===== src/rtl/bcd_7seg_scan.sv =====
// Three-digit multiplexed seven-segment driver for the packed BCD output of b2bd_LOG.
// Provides leading-zero blanking, a dash for invalid digits, and a frame-latched shadow value.
module bcd_7seg_scan #(
    parameter int DWELL = 4
) (
    input  logic        clk,
    input  logic        rst,
    input  logic [11:0] bdc,
    input  logic        blank,
    output logic [2:0]  an,
    output logic [6:0]  seg,
    output logic        frm
);

    localparam int CW = (DWELL > 1) ? $clog2(DWELL) : 1;
    localparam logic [CW-1:0] CMAX = CW'(DWELL - 1);

    typedef enum logic [1:0] {
        UNITS    = 2'd0,
        TENS     = 2'd1,
        HUNDREDS = 2'd2
    } dig_t;

    dig_t          dig;
    dig_t          dig_nxt;
    logic [CW-1:0] cnt;
    logic          tick;
    logic          load;
    logic [11:0]   shd;
    logic [3:0]    n;
    logic          dblank;
    logic [6:0]    dec;
    logic [2:0]    an_nxt;
    logic [6:0]    seg_nxt;
    logic          frm_pend;

    assign tick = (cnt == CMAX);
    assign load = tick && (dig == HUNDREDS);

    always_ff @(posedge clk) begin
        if (rst) begin
            dig <= UNITS;
        end else begin
            dig <= dig_nxt;
        end
    end

    always_comb begin
        dig_nxt = dig;
        case (dig)
            UNITS:    if (tick) dig_nxt = TENS;
            TENS:     if (tick) dig_nxt = HUNDREDS;
            HUNDREDS: if (tick) dig_nxt = UNITS;
            default:  dig_nxt = UNITS;
        endcase
    end

    // The shadow value only changes at the HUNDREDS->UNITS boundary, so a frame never mixes results.
    always_ff @(posedge clk) begin
        if (rst) begin
            cnt <= '0;
            shd <= 12'h000;
        end else begin
            cnt <= tick ? '0 : cnt + CW'(1);
            if (load) begin
                shd <= bdc;
            end
        end
    end

    always_comb begin
        n      = shd[3:0];
        dblank = 1'b0;
        case (dig)
            UNITS: begin
                n      = shd[3:0];
                dblank = 1'b0;
            end
            TENS: begin
                n      = shd[7:4];
                dblank = (shd[11:8] == 4'd0) && (shd[7:4] == 4'd0);
            end
            HUNDREDS: begin
                n      = shd[11:8];
                dblank = (shd[11:8] == 4'd0);
            end
            default: begin
                n      = shd[3:0];
                dblank = 1'b0;
            end
        endcase
    end

    always_comb begin
        dec = 7'b0111111;
        case (n)
            4'd0: dec = 7'b1000000;
            4'd1: dec = 7'b1111001;
            4'd2: dec = 7'b0100100;
            4'd3: dec = 7'b0110000;
            4'd4: dec = 7'b0011001;
            4'd5: dec = 7'b0010010;
            4'd6: dec = 7'b0000010;
            4'd7: dec = 7'b1111000;
            4'd8: dec = 7'b0000000;
            4'd9: dec = 7'b0010000;
            default: dec = 7'b0111111;
        endcase
    end

    always_comb begin
        an_nxt  = 3'b111;
        seg_nxt = 7'b1111111;
        if (!blank && !dblank) begin
            seg_nxt = dec;
            case (dig)
                UNITS:    an_nxt = 3'b110;
                TENS:     an_nxt = 3'b101;
                HUNDREDS: an_nxt = 3'b011;
                default:  an_nxt = 3'b111;
            endcase
        end
    end

    // frm is delayed one extra stage so it coincides with the first displayed digit of the new value.
    always_ff @(posedge clk) begin
        if (rst) begin
            an       <= 3'b111;
            seg      <= 7'b1111111;
            frm_pend <= 1'b0;
            frm      <= 1'b0;
        end else begin
            an       <= an_nxt;
            seg      <= seg_nxt;
            frm_pend <= load;
            frm      <= frm_pend;
        end
    end

endmodule


===== config.mk =====
export PLATFORM = ihp-sg13g2
export DESIGN_NAME = bcd_7seg_scan
export DESIGN_NICKNAME = d
export VERILOG_FILES = /design/src/rtl/bcd_7seg_scan.sv
export SDC_FILE = /design/constraint.sdc
export NUM_CORES = 1
export LEC_CHECK = 0
export BUFFER_PORTS_ARGS = -buffer_cell sg13g2_buf_4
export CAP_MARGIN = 20
export CORE_ASPECT_RATIO = 1.1
export CORE_UTILIZATION = 55
export CTS_CLUSTER_DIAMETER = 60
export DETAILED_ROUTE_END_ITERATION = 16
export HOLD_SLACK_MARGIN = 0.05
export PLACE_DENSITY = 0.87
export SYNTH_ARGS = -nofsm -noshare
export SYNTH_HDL_FRONTEND = slang
export SYNTH_SLANG_ARGS = --single-unit

===== constraint.sdc =====
create_clock -name clk -period 1.68 [get_ports clk]
set_clock_uncertainty 0.05 [all_clocks]
set_input_delay 0.252 -clock clk [delete_from_list [all_inputs] [get_ports clk]]
set_output_delay 0.252 -clock clk [all_outputs]
set_load 0.02 [all_outputs]

### Word-level counts from Yosys, hierarchy flattened

Memory sizes are Yosys's and may differ from the RTL's. A register that Yosys moved wholly into a read port is not among the register bits.
Cells that the tools add are included.

| cells by class | value |
|---|---|
| bitwise operators | 1 |
| equal/unequal tests | 6 |
| add/sub/neg operators | 1 |
| reduce and logical (&&, ||, !) cells | 11 |
| muxes and demuxes | 7 |

Operators by type and width:

| kind | count |
|---|---|
| $pmux 3 s3 | 1 |
| $logic_not 4->1 | 2 |
| $pmux 4 s2 | 1 |
| $mux 2 | 3 |
| $ne 2x2->1 const B | 3 |
| $pmux 2 s3 | 1 |
| $eq 2x2->1 const B | 2 |
| $reduce_or 2->1 | 2 |
| $logic_and 1x1->1 | 3 |
| $reduce_and 3->1 | 1 |
| $add 2x1->2 const B | 1 |
| $eq 2x1->1 const B | 1 |
| $logic_not 1->1 | 2 |
| $logic_not 2->1 | 1 |
| $pmux 1 s2 | 1 |
| $not 1->1 | 1 |

| word-level totals | value |
|---|---|
| flip-flop bits (word level) | 21 |
| logic and storage cells | 33 |
| bits in read-only memories | 112 |
| memories kept | 1 |
| output and inout port bits | 11 |
| input bits | 15 |

Memory list:

| memory | words | bits a word | rd ports | clocked after memory_dff | write ports | RTL line | RTL |
|---|---|---|---|---|---|---|---|
| (no name shown) | 16 | 7 | 1 | 1 | 0 | 96 | `case (n)` |

### Logic depth before layout (Yosys ltp)

Gate-level depths: netlist (run 1).

| depth | value |
|---|---|
| depth after elaboration | 7 |
| gate-level depth with buffers | 7 |
| depth with buffers taken out | 5 |

### Worst setup path before layout (run 1)

Ideal clock, no wire load.

| timing | value |
|---|---|
| path type | reg2reg |
| start | register dig[1] |
| end | register seg[3] |
| clock period less this slack | 1.233 ns |
| setup time | 0.125 ns |
| stages on the path, launching flop included | 8 |
| setup slack | 0.447 ns |
| path buffers | 2 |
| data arrival time | 1.058 ns |
| data required time | 1.505 ns |
| path through | dfrbpq_1 > buf_16 > mux2_1 > mux2_2 > buf_8 > or2_1 > a221oi_1 > o21ai_1 |

| on the way | value |
|---|---|
| cells in the longest elaborated chain, start to end | 6 |
| elaborated cells between the ends (all ways) | 8 |
| those cells by class | 2 x eq/ne; 2 x mux; 1 x bitwise; 3 x reduce/logical |

RTL lines:

| what | RTL line | RTL |
|---|---|---|
| start, declared | 24 | `dig_t dig;` |
| start signal, assigned | 44 | `dig <= dig_nxt;` |
| $eq 2x2->1 / $eq 2x1->1 (equally long branches) | 74 | `case (dig)` |
| $pmux 1 s2 | 74 |  |
| $logic_not 1->1 | 114 | `if (!blank && !dblank) begin` |
| $logic_and 1x1->1 | 114 |  |
| $not 1->1 (no source line) | -- |  |
| $reduce_or 2->1 (no source line) | -- |  |
| end, declared | 11 | `output logic [6:0] seg,` |

Several ways; a longest one is shown, not always the timed one.
A chain may end at the register's enable or synchronous reset.

### Worst setup path in the final report (run 1)

| timing | value |
|---|---|
| start | register dig[1] |
| end | register seg[1] |

Same word-level chain as after synthesis.

==> reports/summary.txt, run 1 <==
status -> finished clean
Post-Synthesis Mean Instance Area -> 18.3 um2
first-pass GRT wire length -> 6.26 mm
ANT nets after route -> 0
Final nets -> 215
area of the multi-input gates -> 991 um2
Sequential Power Share -> 78.0%
IO Count -> 26
Cells after Synth -> 140
RePlAce Congestion -> 0.474
htree depth -> 2
Die Wd -> 100 um
hold crit path type -> input port to register
die height -> 107 um
initial antenna violation count -> 0
CTS Hold Bufs -> 0
placed wire-length estimate -> 3.13 mm
combinational fraction of design power -> 6.1%
YS warnings -> 1
Maximum Capacitance Violations -> 0
Cell Chain, Critical Path -> buf_1, mux2_1, mux2_2, buf_1, xor2_1, nor2_1, o21ai_1
Num Clock Sinks -> 28
Switch Pwr -> 160 uW
crit path launch type -> register
RSZ-0062 raised after global routing -> false
cell-internal power -> 985 uW
Inst Count DP -> 193
vias in the first global route -> 1074
largest net degree at the start of global routing -> 9
DRC viols -> 0
worst slew pin tran -> 0.256 ns
sequential fraction of the synthesis area -> 53.5%
crit path DAT -> 1.42 ns
synthesized flop and latch total -> 28
predominant post-synthesis flop cell -> dfrbpq_1
period utilisation layout -> 82.3%
pre-CTS WS -> 0.334 ns
via count -> 1053
clk slew on worst S/H paths -> 0.07 ns
Iteration-0 DRC Markers -> 48
Post-Syn Area -> 2560 um2
CTS Buf Count -> 5
fraction of final layout cells sized beyond drive strength 1 -> 19.7%
Tot GR Track Use -> 5.40%
Synth-to-Final Area Change -> 19.6%
CP max-delay cell -> dfrbpq_1
FP Rows -> 18
DR vias/cell -> 5.32
Setup Fix Bufs, Post-CTS -> 0
PortBufs -> 25
wire length per cell -> 19.2 um
fill count -> 204
Clock power frac -> 15.8%
Synth cell types -> 28
Layout Cells excl Fill -> 198
total core area -> 4410 um2
Core Util, Final -> 69.5%
commonest non-fill, non-tap cell in the layout -> nand2_1
drt first pass iters -> 4
Setup TNS Final -> 0 ns
gr ovfl total -> 0
Crit path top cell by count -> buf_1
CTS tree -> built
Slew HR -> 89.8%
DIE AREA -> 10700 um2
Period minus WS final -> 1.38 ns
Critical Path RT -> 1.72 ns
CP endpoint kind -> register
tap cells -> 0
Final Slew Violations -> 0
Critical Path Max Stage Delay -> 0.24 ns
Net Sw Frac -> 14.0%
max-fanout violation count -> 0
reg2reg setup slack -> 0.30 ns
Fmax -> 0.724 GHz
Max Root-Sink Buffers -> 2
Clock Latency Late Sink -> 0.20 ns
worst-path maximum fanout -> 8
Initial Utilization -> 58.1%
Max VDD drop -> 0.00309 V
PwrDens -> 374 nW/um2
post-cts resize count -> 0
Antenna Diode Count -> 0
most frequent cells in the layout -> 31 x nand2_1, 28 x dfrbpq_1, 28 x tiehi
final setup margin -> 0.298 ns
Root Driver -> buf_2
Register Area -> 1370 um2
final setup fails -> 0
Worst Setup Path Type -> register to register
Routed WL -> 3.80 mm
Hold Violations, Final -> 0
Leak Pwr -> 102 nW
layer usage:
layer / GRT usage (%) / routed length, um / vias up
Metal1: - / - / 582
Metal2: 15.6 / 2270 / 451
Metal3: 7.06 / 1430 / 20
Metal4: 0 / 96 / 0
Metal5: 0 / 0 / -
flip-flops by register name, summed over array words and instances (netlist names):
| signal | cells |
|---|---|
| shd | 12 |
| seg | 7 |
| an | 3 |
| cnt | 2 |
| dig | 2 |
| frm | 1 |
| frm_pend | 1 |
critical path, delay by kind of cell (launching register included):
| kind | cells | cell delay, ns |
|---|---|---|
| mux | 2 | 0.36 |
| buf+inv | 2 | 0.35 |
| xor+xnor | 1 | 0.13 |
| compound gates | 1 | 0.06 |
| flops | 1 | 0.24 |
| simple gates | 1 | 0.07 |
kinds of logic after synthesis:
logic type	Yosys count	synth area share, %
mux	12	8.92
xor+xnor	3	1.70
flops	28	53.5
buf+inv	12	7.57
compound gates	26	9.69
other cells	1	0.283
simple gates	58	18.3
cell usage after synthesis, types with 2 or more instances:
| cell type | count | area share (%) |
|---|---|---|
| nand3_1 | 4 | 1.4 |
| nand2_1 | 31 | 8.8 |
| a22oi_1 | 2 | 0.85 |
| nor2_1 | 10 | 2.8 |
| and3_1 | 2 | 0.99 |
| buf_8 | 3 | 2.8 |
| buf_4 | 3 | 1.7 |
| nor4_1 | 2 | 0.85 |
| a21oi_1 | 17 | 6.0 |
| xor2_1 | 2 | 1.1 |
| nor2b_1 | 4 | 1.4 |
| mux2_1 | 6 | 4.2 |
| buf_1 | 2 | 0.57 |
| o21ai_1 | 5 | 1.8 |
| mux2_2 | 6 | 4.7 |
| dfrbpq_1 | 28 | 54 |
| inv_1 | 2 | 0.42 |
path summary, 6_finish.rpt:
check,endpoint,from,cells after the start
worst min register to register,frm,frm_pend,1
worst max register to register,seg[1],dig[1],7
worst max-delay path,seg[1],dig[1],7
worst min-delay path,shd[9],rst,2
power groups by stage:
stage	logic [mW]	clock network, mW	registers (mW)
after CTS	0.0700	0.190	0.893
after floorplan	0.0304	0	0.917
after detailed placement	0.0697	0	0.912
final	0.0702	0.181	0.894
after global placement	0.0684	0	0.911
after global routing	0.0768	0.212	0.892
cell type report:
cell class                      instances  area share [%]
Clock buffer                            5            1.48
Tie cell                               28            6.63
Inverter                                2           0.355
Timing Repair Buffer                   36            14.5
Multi-Input combinational cell         99            32.3
Sequential cell                        28            44.7
per-stage QoR:
stage / hold slack [ns] / total power [mW] / instance area [um2]
floorplan: 0.196 / 0.948 / 2760
global placement: 0.199 / 0.980 / 3020
detailed placement: 0.202 / 0.982 / 3020
CTS: 0.128 / 1.15 / 3070
global route: 0.120 / 1.18 / 3070
finish: 0.138 / 1.15 / 3070
No activity file was read; power rests on OpenSTA's default activity.
==> inputs of run 2 (changes only) <==
clock period = 1.3 ns   (was 1.68 ns; I/O delays follow)
==> run 2 against run 1 <==
Against the previous run: worst setup slack got worse by 0.24 ns; critical endpoint is now seg[6]; via count is 2.6% higher; register-to-register slack worse by 0.24 ns; critical path depth unchanged; non-clock buffer count up 5; final cell count up 2.5%; highest routed layer unchanged; flip-flop and latch count did not move; die area unchanged; final area up 2.6%; fmax rose by 11%; first-iteration DRC count is 29% higher; utilization rose by 1.8 points; largest cell class unchanged.
==> reports/summary.txt, run 2 (synthesized netlist as in run 1, its figures left out) <==
WP depth -> 7
Cell Chain, Critical Path -> buf_8, mux2_2, mux2_1, buf_1, nand3_1, a21oi_1, nand2b_1
Iteration-0 DRC Markers -> 62
fraction of final layout cells sized beyond drive strength 1 -> 20.7%
final setup fails -> 0
fill count -> 202
CP endpoint kind -> register
most frequent cells in the layout -> 31 x nand2_1, 28 x tiehi, 27 x dfrbpq_1
DIE AREA -> 10700 um2
largest registers in the final layout -> shd (12), seg (7), an (3)
CP max-delay cell -> dfrbpq_2
DR vias/cell -> 5.32
RePlAce Congestion -> 0.475
Maximum Capacitance Violations -> 0
placed wire-length estimate -> 3.19 mm
CP delay by family, top -> buffers and inverters
IO Count -> 26
crit path launch type -> register
worst-path maximum fanout -> 8
Max VDD drop -> 0.00403 V
hold path cells -> 3
Slew HR -> 91.6%
Root Driver -> buf_2
vias in the first global route -> 1084
Metal3 WL -> 1.52 mm
PortBufs -> 25
gr ovfl total -> 0
Top reg by flops -> shd
Clock Latency Late Sink -> 0.21 ns
final setup margin -> 0.0539 ns
largest net degree at the start of global routing -> 9
Antenna Diode Count -> 0
Num Clock Sinks -> 28
Max Root-Sink Buffers -> 2
R2R cell count -> 7
max-fanout violation count -> 0
CTS Buf Count -> 5
Die Wd -> 100 um
commonest non-fill, non-tap cell in the layout -> nand2_1
crit path DAT -> 1.29 ns
number of flip-flops in the largest register -> 12
wire length per cell -> 19.8 um
Buf/Inv on CP -> 2
DR WL Metal4 -> 106 um
Fmax -> 0.803 GHz
Core Util, Final -> 71.4%
worst slew pin tran -> 0.210 ns
Initial Utilization -> 58.1%
Worst Setup Path Type -> register to register
drt first pass iters -> 4
Overall Power -> 1.49 mW
initial antenna violation count -> 0
Tot GR Track Use -> 5.70%
via count -> 1080
PwrDens -> 473 nW/um2
Synth-to-Final Area Change -> 22.7%
clk slew on worst S/H paths -> 0.08 ns
Leak Pwr -> 97.2 nW
first-pass GRT wire length -> 6.54 mm
pre-CTS WS -> 0.0254 ns
die height -> 107 um
Critical Path RT -> 1.34 ns
total core area -> 4410 um2
Critical Path Max Stage Delay -> 0.23 ns
Hold Violations, Final -> 0
RSZ-0062 raised after global routing -> false
CTS tree -> built
hold crit path type -> input port to register
htree depth -> 2
Routed WL -> 4.02 mm
ANT nets after route -> 0
FP Rows -> 18
period utilisation layout -> 95.9%
Period minus WS final -> 1.25 ns
DRC viols -> 0
Setup TNS Final -> 0 ns
Metal2 wire length -> 2.39 mm
Final Slew Violations -> 0
highest metal used -> Metal4
tap cells -> 0
Final nets -> 220
status -> finished clean
==> run 2: final cells by class <==
class / count / area [um2] / area share [%]
clock buffers: 5 / 45.4 / 1.44
repair buffers: 41 / 523 / 16.6
tie cells: 28 / 203 / 6.46
inverters: 2 / 10.9 / 0.346
flip-flops and latches: 28 / 1370 / 43.7
multi-input cells: 99 / 991 / 31.5
==> run 2: worst reg2reg max path: stages (launching register included) <==
cell,delay (ns)
dfrbpq_2,0.23
buf_8,0.10
mux2_2,0.14
mux2_1,0.11
buf_1,0.16
nand3_1,0.12
a21oi_1,0.12
nand2b_1,0.09
==> run 2: power breakdown <==
group	switching, mW	internal, mW
combinational	0.0439	0.0501
sequential	0.00722	1.15
clock	0.162	0.0774
==> run 2: worst paths after layout <==
kind	start	endpoint	slack [ns]
setup / recovery	dig[1]	seg[6]	0.05
hold / removal	bdc[7]	shd[7]	0.09
setup reg to reg	dig[1]	seg[6]	0.05
hold reg to reg	frm_pend	frm	0.23
==> run 2: per-stage QoR <==
step,hold WS [ns],area (um2),std cells
floorplan,0.196,2760,167
global placement,0.203,3060,194
detailed placement,0.214,3060,194
CTS,0.0599,3110,199
global route,0.0695,3150,203
finish,0.0913,3150,203
==> run 2: what timing repair did <==
item / CTS / global route
hold endpoints to repair: 0 / 4
endpoints found under the setup margin: 0 / 12
hold buffers: 0 / 1
setup buffers: 0 / 3
resized for setup: 0 / 1
==> run 2: layer usage <==
metal	GRT usage (%)	vias up
Metal5	0	-
Metal4	0	0
Metal3	7.56	30
Metal2	16.3	459
Metal1	-	591
==> inputs of run 3 (changes only) <==
ABC_AREA = 1   (was not set)
CORE_UTILIZATION = 49   (was 55)
MAX_ROUTING_LAYER = Metal4   (was not set)
PLACE_DENSITY = 0.83   (was 0.87)
clock period = 1.1 ns   (was 1.3 ns; I/O delays follow)
==> run 3 against run 2 <==
Against the previous run: sequential power increased by 20%; synthesized cell count is 11% higher; global-route usage grew 1.5 points; critical path type unchanged; critical endpoint is now seg[1]; largest cell class unchanged; fmax grew 19%; wire length down 3.0%.
==> reports/summary.txt, run 3 <==
status -> finished clean
Leak Pwr -> 119 nW
PwrDens -> 595 nW/um2
FF-to-FF Start -> dig[1]
Hold Path Sink -> cnt[0]
Hold Violations, Final -> 0
CTS tree -> built
Finished Cell Area -> 3170 um2
DIE AREA -> 11200 um2
Max Root-Sink Buffers -> 2
IO Count -> 26
die height -> 109 um
Switch Pwr -> 279 uW
combinational fraction of design power -> 7.4%
area of the multi-input gates -> 893 um2
Root Driver -> buf_4
worst-path maximum fanout -> 5
DR vias/cell -> 4.88
CTS Hold Bufs -> 0
clk slew on worst S/H paths -> 0.05 ns
commonest non-fill, non-tap cell in the layout -> buf_4
Post-synth top cells -> 28 x dfrbpq_1, 24 x nand2_1, 19 x inv_1, 15 x a21oi_1, 15 x nor2_1
Worst Setup Path Type -> register to register
Synth-to-Final Area Change -> 29.4%
Min Hold Slack -> 0.0647 ns
biggest area consumer among synthesized cells -> dfrbpq_1
initial antenna violation count -> 0
fill count -> 240
YS warnings -> 1
vias in the first global route -> 1072
Synth cell types -> 22
ANT nets after route -> 0
Iteration-0 DRC Markers -> 83
Period minus WS final -> 1.05 ns
CP endpoint kind -> register
reg2reg setup slack -> 0.05 ns
count leader, synth -> dfrbpq_1
R2R cell count -> 9
Core Util, Final -> 66.1%
max-fanout violation count -> 0
Max VDD drop -> 0.00359 V
Routed WL -> 3.90 mm
Initial Utilization -> 51.1%
Final nets -> 240
period utilisation layout -> 95.5%
predominant post-synthesis flop cell -> dfrbpq_1
via count -> 1089
worst slew pin tran -> 0.160 ns
Maximum Capacitance Violations -> 0
synthesized flop and latch total -> 28
DRC viols -> 0
Post-Syn Area -> 2450 um2
Clock power frac -> 19.1%
Final Slew Violations -> 0
Fmax -> 0.952 GHz
Register Area -> 1380 um2
hold path startpoint -> rst
Die Wd -> 102 um
hold crit path type -> input port to register
post-synth top area share -> 56.0%
Post-Synthesis Mean Instance Area -> 15.8 um2
cell-internal power -> 1.61 mW
sequential fraction of the synthesis area -> 56.0%
placed wire-length estimate -> 3.19 mm
RePlAce Congestion -> 0.604
Num Clock Sinks -> 28
largest net degree at the start of global routing -> 9
Tot GR Track Use -> 7.21%
htree depth -> 2
Setup TNS Final -> 0 ns
fraction of final layout cells sized beyond drive strength 1 -> 26.0%
hold path cells -> 2
Overall Power -> 1.89 mW
CTS Buf Count -> 5
number of flip-flops in the largest register -> 12
Cells after Synth -> 155
crit path DAT -> 1.08 ns
Slew HR -> 93.6%
crit path launch type -> register
drt first pass iters -> 4
most frequent cells in the layout -> 32 x buf_4, 28 x tiehi, 26 x dfrbpq_1
Clock Latency Late Sink -> 0.19 ns
first-pass GRT wire length -> 6.36 mm
r2r endpoint -> seg[1]
wire length per cell -> 17.5 um
Critical Path RT -> 1.13 ns
total core area -> 4790 um2
Sequential Power Share -> 73.5%
Net Sw Frac -> 14.8%
Antenna Diode Count -> 0
PortBufs -> 25
FP Rows -> 19
tap cells -> 0
top cells by area, synth -> dfrbpq_1 56%, nand2_1 7.1%, a21oi_1 5.6%
Top reg by flops -> shd
largest registers in the final layout -> shd (12), seg (7), an (3)
Placement Cell Area -> 3020 um2
final setup fails -> 0
RSZ-0062 raised after global routing -> true
gr ovfl total -> 0
## run 3: changes by cell type after synthesis, moves of 3 or more
cell,change
inv_1,+17
o21ai_1,+9
nand2_1,-7
mux2_2,-6
nand2_2,+4
buf_4,-3
nand3_1,+7
mux2_1,-6
nor2_1,+5
buf_8,-3
nor2_2,+5
## run 3: area by class of cell
cell class                      count  share of cell area (%)
Timing Repair Buffer               40                    15.5
Clock buffer                        5                    2.29
Multi-Input combinational cell    100                    28.2
Sequential cell                    28                    43.4
Inverter                           22                    4.18
Tie cell                           28                    6.41
## run 3: critical path: stages (launching register included)
cell and delay (ns):
dfrbpq_2 0.20, buf_1 0.11, nand2_2 0.06, nor2_1 0.04, nor2_2 0.06, nand2_2 0.09, nor2_2 0.09, inv_2 0.06
a21oi_2 0.10, nand2_1 0.07
## run 3: worst max-delay path by stage
stage	from	end	slack, ns	cells after the start
6_report	dig[1]	seg[1]	0.05	9
5_1_grt	dig[1]	seg[2]	-0.03	9
4_1_cts	dig[1]	seg[2]	0.03	9
3_5_place_dp	dig[1]	seg[2]	-0.03	9
3_3_place_gp	dig[1]	seg[2]	0.01	9
2_1_floorplan	dig[1]	seg[2]	0.13	9
## run 3: what timing repair did
item | 4_1_cts | 5_1_grt
resized for setup | 2 | 8
endpoints found under the setup margin | 7 | 10
endpoints found under the hold margin | 0 | 0
setup buffers | 0 | 6
pin swaps | 1 | 10
## run 3: through the flow
stage          instances  setup WS, ns
2_1_floorplan        182         0.134
3_3_place_gp         212        0.0134
3_5_place_dp         212       -0.0279
4_1_cts              217        0.0270
5_1_grt              223       -0.0280
6_report             223        0.0499
## run 3: power groups by stage
stage | clock network (mW) | registers [mW] | logic, mW
floorplan | 0 | 1.41 | 0.0622
global placement | 0 | 1.40 | 0.127
detailed placement | 0 | 1.40 | 0.131
CTS | 0.372 | 1.39 | 0.131
global route | 0.414 | 1.39 | 0.153
finish | 0.360 | 1.39 | 0.139
## run 3: metal layers
layer | GRT usage [%] | up-vias | routed length [um]
Metal1 | - | 630 | -
Metal2 | 14.6 | 449 | 2360
Metal3 | 7.05 | 10 | 1490
Metal4 | 0 | 0 | 49
Metal5 | - | - | 0
## run 3: cell families after synthesis
logic type	share of synthesized area, %
flops	56.0
other cells	0.297
buf+inv	8.08
simple gates	23.1
compound gates	11.3
xor+xnor	1.19
